==> src/rtl/vexec_pkg.sv <==
// vexec_pkg -- shared types and helpers for the vector execute stage.
//   vexec_op_e      : 4-bit opcode encoding (10..15 are unsupported)
//   vexec_state_e   : execute-stage sequencing states (IDLE, MUL)
//   DEFAULT_REG_SIZE: default lane width
//   shamt_width()   : number of low operand bits used as a shift amount
package vexec_pkg;

    localparam int DEFAULT_REG_SIZE = 32;

    typedef enum logic [3:0] {
        OP_ADD  = 4'd0,
        OP_SUB  = 4'd1,
        OP_AND  = 4'd2,
        OP_OR   = 4'd3,
        OP_XOR  = 4'd4,
        OP_SLL  = 4'd5,
        OP_SRL  = 4'd6,
        OP_SRA  = 4'd7,
        OP_MUL  = 4'd8,
        OP_MOVA = 4'd9
    } vexec_op_e;

    typedef enum logic {
        IDLE = 1'b0,
        MUL  = 1'b1
    } vexec_state_e;

    function automatic int shamt_width(input int reg_size);
        return (reg_size > 1) ? $clog2(reg_size) : 1;
    endfunction

endpackage

==> src/rtl/vexec_lane_alu.sv <==
// vexec_lane_alu -- combinational single-lane ALU.
//   op : opcode (vexec_op_e encoding)
//   a,b: lane operands
//   y  : lane result; zero for MUL and for unsupported opcodes (MUL is
//        handled by the shared multiplier in the top level)
module vexec_lane_alu
    import vexec_pkg::*;
#(
    parameter int REG_SIZE = DEFAULT_REG_SIZE
) (
    input  logic [3:0]          op,
    input  logic [REG_SIZE-1:0] a,
    input  logic [REG_SIZE-1:0] b,
    output logic [REG_SIZE-1:0] y
);

    localparam int SHW = shamt_width(REG_SIZE);

    // Only the low bits of b select the shift distance; upper bits ignored.
    logic [SHW-1:0] shamt;
    assign shamt = b[SHW-1:0];

    always_comb begin
        y = '0;
        case (op)
            OP_ADD:  y = a + b;
            OP_SUB:  y = a - b;
            OP_AND:  y = a & b;
            OP_OR:   y = a | b;
            OP_XOR:  y = a ^ b;
            OP_SLL:  y = a << shamt;
            OP_SRL:  y = a >> shamt;
            OP_SRA:  y = $unsigned($signed(a) >>> shamt);
            OP_MOVA: y = a;
            default: y = '0;
        endcase
    end

endmodule

==> src/rtl/vect_exec_stage.sv <==
// vect_exec_stage -- vector execute stage of the SIMD pipeline.
//   clk, reset        : clock, asynchronous active-high reset
//   in_valid/in_ready : operation handshake (in_ready low while a MUL runs)
//   op, ctrl_in       : opcode and pass-through control word
//   vect_a, vect_b    : operand vectors (VECT_SIZE lanes of REG_SIZE bits)
//   flush             : synchronous abort; wins over in_valid
//   out_valid         : one-cycle completion pulse
//   result, ctrl_out  : registered result vector and its control word
//   illegal_op        : qualifies out_valid; opcode was unsupported
// Build option: define VEXEC_MUL_EN to include the lane-serial multiplier.
// Without it opcode 8 completes as an illegal op and in_ready is constant 1.
module vect_exec_stage
    import vexec_pkg::*;
#(
    parameter int WIDTH     = 8,
    parameter int REG_SIZE  = DEFAULT_REG_SIZE,
    parameter int VECT_SIZE = 4
) (
    input  logic                               clk,
    input  logic                               reset,
    input  logic                               in_valid,
    output logic                               in_ready,
    input  logic [3:0]                         op,
    input  logic [WIDTH-1:0]                   ctrl_in,
    input  logic [VECT_SIZE-1:0][REG_SIZE-1:0] vect_a,
    input  logic [VECT_SIZE-1:0][REG_SIZE-1:0] vect_b,
    input  logic                               flush,
    output logic                               out_valid,
    output logic [VECT_SIZE-1:0][REG_SIZE-1:0] result,
    output logic [WIDTH-1:0]                   ctrl_out,
    output logic                               illegal_op
);

`ifdef VEXEC_MUL_EN
    localparam bit MUL_EN = 1'b1;
`else
    localparam bit MUL_EN = 1'b0;
`endif

    logic [VECT_SIZE-1:0][REG_SIZE-1:0] alu_y;
    logic                               op_illegal;
    logic                               busy;
    logic                               accept;

    genvar gi;
    generate
        for (gi = 0; gi < VECT_SIZE; gi++) begin : g_lane
            vexec_lane_alu #(
                .REG_SIZE(REG_SIZE)
            ) u_alu (
                .op(op),
                .a (vect_a[gi]),
                .b (vect_b[gi]),
                .y (alu_y[gi])
            );
        end
    endgenerate

    assign op_illegal = (op > 4'd9) || ((op == OP_MUL) && !MUL_EN);
    assign in_ready   = !busy;
    assign accept     = in_valid && in_ready && !flush;

`ifdef VEXEC_MUL_EN
    localparam int IDX_W = (VECT_SIZE > 1) ? $clog2(VECT_SIZE) : 1;
    localparam logic [IDX_W-1:0] LAST_IDX = IDX_W'(VECT_SIZE - 1);

    vexec_state_e                       state_reg;
    logic [IDX_W-1:0]                   idx_reg;
    logic [VECT_SIZE-1:0][REG_SIZE-1:0] a_reg;
    logic [VECT_SIZE-1:0][REG_SIZE-1:0] b_reg;
    logic [VECT_SIZE-1:0][REG_SIZE-1:0] mul_acc_reg;
    logic [VECT_SIZE-1:0][REG_SIZE-1:0] mul_final;
    logic [WIDTH-1:0]                   ctrl_reg;
    logic [REG_SIZE-1:0]                mul_prod;

    // One shared multiplier; only the low REG_SIZE bits are kept.
    assign mul_prod = a_reg[idx_reg] * b_reg[idx_reg];

    // Accumulated lanes with the lane being finished this cycle merged in,
    // so the last lane can be published on the same edge it is computed.
    always_comb begin
        mul_final          = mul_acc_reg;
        mul_final[idx_reg] = mul_prod;
    end

    assign busy = (state_reg == MUL);
`else
    assign busy = 1'b0;
`endif

    always_ff @(posedge clk or posedge reset) begin
        if (reset) begin
            out_valid   <= 1'b0;
            illegal_op  <= 1'b0;
            result      <= '0;
            ctrl_out    <= '0;
`ifdef VEXEC_MUL_EN
            state_reg   <= IDLE;
            idx_reg     <= '0;
            a_reg       <= '0;
            b_reg       <= '0;
            mul_acc_reg <= '0;
            ctrl_reg    <= '0;
`endif
        end else begin
            // Completion flags are pulses; result/ctrl_out hold otherwise.
            out_valid  <= 1'b0;
            illegal_op <= 1'b0;
            if (flush) begin
`ifdef VEXEC_MUL_EN
                // Drop any partially built MUL result.
                state_reg <= IDLE;
                idx_reg   <= '0;
`endif
            end else begin
`ifdef VEXEC_MUL_EN
                if (state_reg == MUL) begin
                    mul_acc_reg[idx_reg] <= mul_prod;
                    if (idx_reg == LAST_IDX) begin
                        result    <= mul_final;
                        ctrl_out  <= ctrl_reg;
                        out_valid <= 1'b1;
                        state_reg <= IDLE;
                        idx_reg   <= '0;
                    end else begin
                        idx_reg <= idx_reg + 1'b1;
                    end
                end else if (accept && (op == OP_MUL)) begin
                    a_reg     <= vect_a;
                    b_reg     <= vect_b;
                    ctrl_reg  <= ctrl_in;
                    idx_reg   <= '0;
                    state_reg <= MUL;
                end else
`endif
                if (accept) begin
                    result     <= alu_y;
                    ctrl_out   <= ctrl_in;
                    out_valid  <= 1'b1;
                    illegal_op <= op_illegal;
                end
            end
        end
    end

endmodule

==> config.mk <==
export PLATFORM = asap7
export DESIGN_NAME = vect_exec_stage
export DESIGN_NICKNAME = d
export VERILOG_FILES = /design/src/rtl/vexec_pkg.sv /design/src/rtl/vexec_lane_alu.sv /design/src/rtl/vect_exec_stage.sv
export SDC_FILE = /design/constraint.sdc
export NUM_CORES = 2
export LEC_CHECK = 0
export BUFFER_PORTS_ARGS = -buffer_cell BUFx2_ASAP7_75t_R
export CORE_MARGIN = 2.5
export CORE_UTILIZATION = 65
export CORNER = BC
export CTS_CLUSTER_DIAMETER = 8
export DETAILED_ROUTE_END_ITERATION = 10
export PLACE_DENSITY = 0.91
export SLEW_MARGIN = 20
export SYNTH_ARGS = -nofsm -noshare
export SYNTH_HDL_FRONTEND = slang
export SYNTH_SLANG_ARGS = --single-unit
==> constraint.sdc <==
# times in ps, capacitances in fF
create_clock -name clk -period 1140 [get_ports clk]
set_input_delay 114 -clock clk [delete_from_list [all_inputs] [get_ports clk]]
set_output_delay 114 -clock clk [all_outputs]
set_load 5 [all_outputs]
# After elaboration in Yosys (flattened, before gate mapping)
# Index checks and enable logic that the tools add are counted.
# word_totals
reg_bits	138
latch_bits	0
ramBits	0
mem_bits_ro	0
in_bits	272
out_inout_bits	139
wordCells	63
mem_count	0
# classes
add_sub_neg	8
mul	0
div_mod_pow	0
n_lt_le_gt_ge	1
n_eq_ne	9
shifts	12
mux	8
n_bitwise	13
n_reduce_logical	5
# op_table
operator	n
one-hot mux 32 bit (9 select lines)	4
adder 32 bit	4
AND 32 bit	4
bitwise OR 32 bit	4
left shift 32 x 5 -> 32 bit	4
right shift 32 x 5 -> 32 bit	4
>>> shifter 32 x 5 -> 32 bit	4
subtractor 32 bit	4
bitwise XOR 32 bit	4
== test 4 x 3 -> 1 bit (second input constant)	4
== test 4 x 2 -> 1 bit (second input constant)	2
== test 4 bit (second input constant)	2
== test 4 x 1 -> 1 bit (second input constant)	1
> comparator 4 bit (second input constant)	1
zero test 4 bit	1
2-to-1 mux 1 bit	4
AND reduction 2 bit	1
logical AND 1 bit	1
zero test 1 bit	1
logical OR 1 bit	1
inverter 1 bit	1

# Longest topological paths before layout
# logic_depth
word_depth	4
ltp_mapped	18
ltp_nobuf	14

# Hierarchy
# Synthesis repeated with hierarchy kept, for this count alone.
# unflattened
hier_cells	6056
hier_area_um2	655.225
# by_module_without_submodules
module	n_inst	cells_each	area_per_inst_um2
vexec_lane_alu at g_lane[1].u_alu ...	3	1371	142.272
vexec_lane_alu at g_lane[0].u_alu	1	1342	139.326
vect_exec_stage	1	601	89.084

# Worst setup path after synthesis
# Ideal clock, no wire load.
# synth_path
kind	input -> register
start	input op[3]
end	register result[124] (netlist name)
setup_time_ps	15.3
t_arrival_ps	490.0
t_required_ps	1124.7
slack_ps	634.8
path_stages	18
path_buffers	4
cell_sequence	OR2x2 > OR3x1 > BUFx3 > BUFx3 > BUFx3 > BUFx2 > AND2x2 > XNOR2x2 > FAx1 > AO222x2 > OA21x2 > AO21x1 > AO21x1 > AO221x1 > AO221x1 > AO211x2 > OA211x2 > AOI21x1
# synth_via
elab_chain_len	2
word_cells_on_any_way	10
classes_between	8 x eq/ne; 1 x mux; 1 x reduce/logical
# synth_rtl
element	line	text
start: declaration	vect_exec_stage.sv:23	input logic [3:0] op,
== test 4 bit, or another cell as far along	vexec_lane_alu.sv:25	case (op)
one-hot mux 32 bit (9 select lines) *	vexec_lane_alu.sv:25	
end signal: assignment	vect_exec_stage.sv:137	result <= alu_y;
end: declaration	vect_exec_stage.sv:29	output logic [VECT_SIZE-1:0][REG_SIZE-1:0] result,
# Every way passes the cells marked *; elsewhere a longest branch is shown, timed or not.
# A chain may end at the register's enable or synchronous reset.

# Worst setup path after layout
# layout_path
start	input op[0]
end	register result[124] (netlist name)
# The elaborated chain is that of the path after synthesis.

==> flow_metrics.tcl <==
set metrics [dict create \
    slew_violations 0 \
    report.final.hold_viol_count 0 \
    hpwl_um 16760 \
    path_cells "BUFx3, INVx2, OR3x4, BUFx6f, AND2x2, XNOR2x2, FAx1, AO222x2, OA21x2, AO21x1, AO21x1, AO221x1, AO221x1, AO211x2, OA211x2, AOI21x1" \
    m2_usage 0.3775 \
    yosysUniqueCellTypes 51 \
    numCtsBuffers 17 \
    p_clk_frac 0.169 \
    cts-hold-fix-buffers 0 \
    synth_seq_cells 138 \
    grt-busiest-layer "M2" \
    wl_m3_um 9739 \
    wl_per_cell_um 3.582 \
    synthAdderAreaFrac 0.04171 \
    period_minus_slack_ps 671.9 \
    skew_ps 0 \
    setup_slack_ps 468.1 \
    routed_via_density 10.08 \
    drive_above_1_share 0.4105 \
    required_ps 1183 \
    wl_m2_um 5502 \
    pre_cts_ws_ps 460.8 \
    slew_headroom 0.2413 \
    power_frac_comb 0.690 \
    synth_comb_area_leader "compound AO/OA/AOI/OAI gates" \
    drv_cap 0 \
    grt_pass1_vias 51601 \
    port_buffers 409 \
    layout_common_cells "AO21x1, NOR2x1, BUFx2" \
    grt_usage 0.1893 \
    initial_utilization 0.6592 \
    n_antenna_cell 0 \
    cts_tree "built" \
    final_common_cell "AO21x1" \
    cp_slowest_cell "OR3x4" \
    drtIter0Drc 2457 \
    synth.cell_area_um2 630.0 \
    wl_m4_um 4910 \
    critPathMaxStageDelay_ps 80 \
    drtPass1Iterations 5 \
    layout.nets 6126 \
    rsz0062_at_grt "false" \
    yosys.area_share.simple 0.2634 \
    cts.path.max_buffers 2 \
    io_pins 411 \
    crit_path_start_kind "primary input" \
    power_frac_seq 0.141 \
    intPower_uw 823.1 \
    crit_type "primary input to flop" \
    core-area_um2 955.7 \
    setup_viol 0 \
    switchingPower_uw 694.9 \
    grt_use_m4 0.1065 \
    die_area_mm2 0.001305 \
    irDropWorstVdd_mv 1.429 \
    fp.dieW_um 36.13 \
    finalSetupTns_ps 0 \
    synth-compound-area-share 0.4040 \
    postCtsSetupRepairBufs 0 \
    clk_latency_ps 65 \
    rows 114 \
    outcome "finished clean" \
    grt_use_m3 0.3592 \
    grt_max_degree 128 \
    path_max_fanout 77 \
    syn2layout_area_growth_pct 1.789 \
    drc 0 \
    grt_pass1_wl_um 31050 \
    die_h_um 36.13 \
    postRouteAntennaNets 0 \
    min_path_type "flop to flop" \
    cts-resized-gates 0 \
    power_density_mw_per_mm2 2368 \
    ys_seq_area_frac 0.08304 \
    tightest_slew_ps 242.8 \
    p_sw_frac 0.4577 \
    clkSinkCount 138 \
    routed_wl_um 22030 \
    synth_warnings 1 \
    fmax_mhz 1488 \
    cp-end-kind "flop" \
    synth_cells 5846 \
    gp_congestion 0.7122 \
    gr-total-overflow 0 \
    htreeDepth 4 \
    vias 61977 \
    clkTransAtPathRegs_ps 10 \
    post-route-period-util 0.5894 \
    leakage_nw 408.8 \
    synth_xor_area_frac 0.1085 \
    worstPathArrival_ps 715 \
    cts_root_buf "BUFx8" \
    avgSynthCellArea_um2 0.1078 \
]
[through the flow]
stage          instance area [µm²]  utilization  hold WS, ps  cells  total power [mW]
2_1_floorplan                636.0            -        37.21   5984             1.091
3_3_place_gp                 633.3       0.6626        38.51   6116             1.229
3_5_place_dp                 633.3       0.6626        38.68   6116             1.240
4_1_cts                      640.9       0.6706        39.28   6148             1.496
5_1_grt                      641.2       0.6710        40.33   6149             1.546
6_report                     641.2       0.6710        39.13   6149             1.518
[path summary, 6_finish.rpt]
check                             from           to  slack, ps  cells after the start
setup / recovery                 op[0]  result[124]        468                     16
hold / removal              result[93]   result[93]         39                      1
setup reg to reg           result[125]  result[125]        980                      7
hold reg to reg             result[93]   result[93]         39                      1
max in group asynchronous        reset   result[20]        948                      3
min in group asynchronous        reset  result[127]         70                      2
[synth_stat cells, drive strengths merged]
master     number  share of area
AND2          389          0.054
AND3          153          0.021
AND4           54         0.0087
AND5           10         0.0019
AO21          804           0.11
AO211           6         0.0022
AO22           19         0.0040
AO221         192          0.044
AO222           9         0.0025
AO31           24         0.0089
AO32          134          0.025
AO33            2        0.00046
AOI21         173          0.032
AOI211         25         0.0069
AOI22          31         0.0072
AOI221         16         0.0052
BUF           604          0.071
DFFASRHQN     138          0.083
FA              4         0.0013
INV           402          0.028
MAJ           194          0.040
NAND2         259          0.036
NAND3          17         0.0043
NOR2          410          0.057
NOR3           15         0.0038
OA21          362          0.059
OA211         228          0.042
OA22           43          0.010
OA221           1        0.00037
OA222           6         0.0017
OA31           36          0.012
OA33           15         0.0035
OAI21          87          0.016
OAI22          38         0.0088
OR2           196          0.027
OR3           193          0.027
OR4            98          0.016
OR5            34         0.0063
TIEHI           1       0.000069
XNOR2         251          0.064
XOR2          173          0.044
[sequential cells by signal (all words and copies together), names as in the netlist]
name / flops
ctrl_out: 8
illegal_op: 1
out_valid: 1
result: 128
[cells by family (layout without fill, tap and decap cells)]
family | after synthesis | count (layout)
other | 1 | 139
buffers and inverters | 1006 | 885
DFF | 138 | 138
and+or+nand+nor | 1828 | 1828
adders and majority gates | 198 | 198
AOI/OAI and AO/OA | 2251 | 2251
xor gates and xnor gates | 424 | 424
[power groups by stage]
stage / logic, mW / clock network (mW) / registers (mW)
finish: 1.05 / 0.256 / 0.214
global route: 1.07 / 0.263 / 0.215
CTS: 1.03 / 0.256 / 0.214
detailed placement: 1.02 / 0 / 0.217
global placement: 1.01 / 0 / 0.217
floorplan: 0.875 / 0 / 0.216
[final cells by class]
cell class	instances	area, µm²
Multi-Input combinational cell	4701	515.2
Fill cell	4953	314.5
Sequential cell	138	52.31
Timing Repair Buffer	451	33.97
Inverter	402	17.67
Tap cell	286	8.340
Tie cell	139	6.080
Clock buffer	19	5.453
Clock inverter	13	2.172
[worst max-delay path: cells and delay by family]
| family | cells | cell delay (ps) |
|---|---|---|
| buffers and inverters | 3 | 137 |
| adders and majority gates | 1 | 17 |
| AOI/OAI and AO/OA | 9 | 210 |
| and+or+nand+nor | 2 | 122 |
| xor gates and xnor gates | 1 | 22 |
[layer usage]
layer,part of all wire,up-vias
M7,0.00023,-
M6,0.0042,6
M5,0.081,140
M4,0.22,1465
M3,0.44,8286
M2,0.25,31219
M1,-,20861
(Power assumes the default switching activity.)
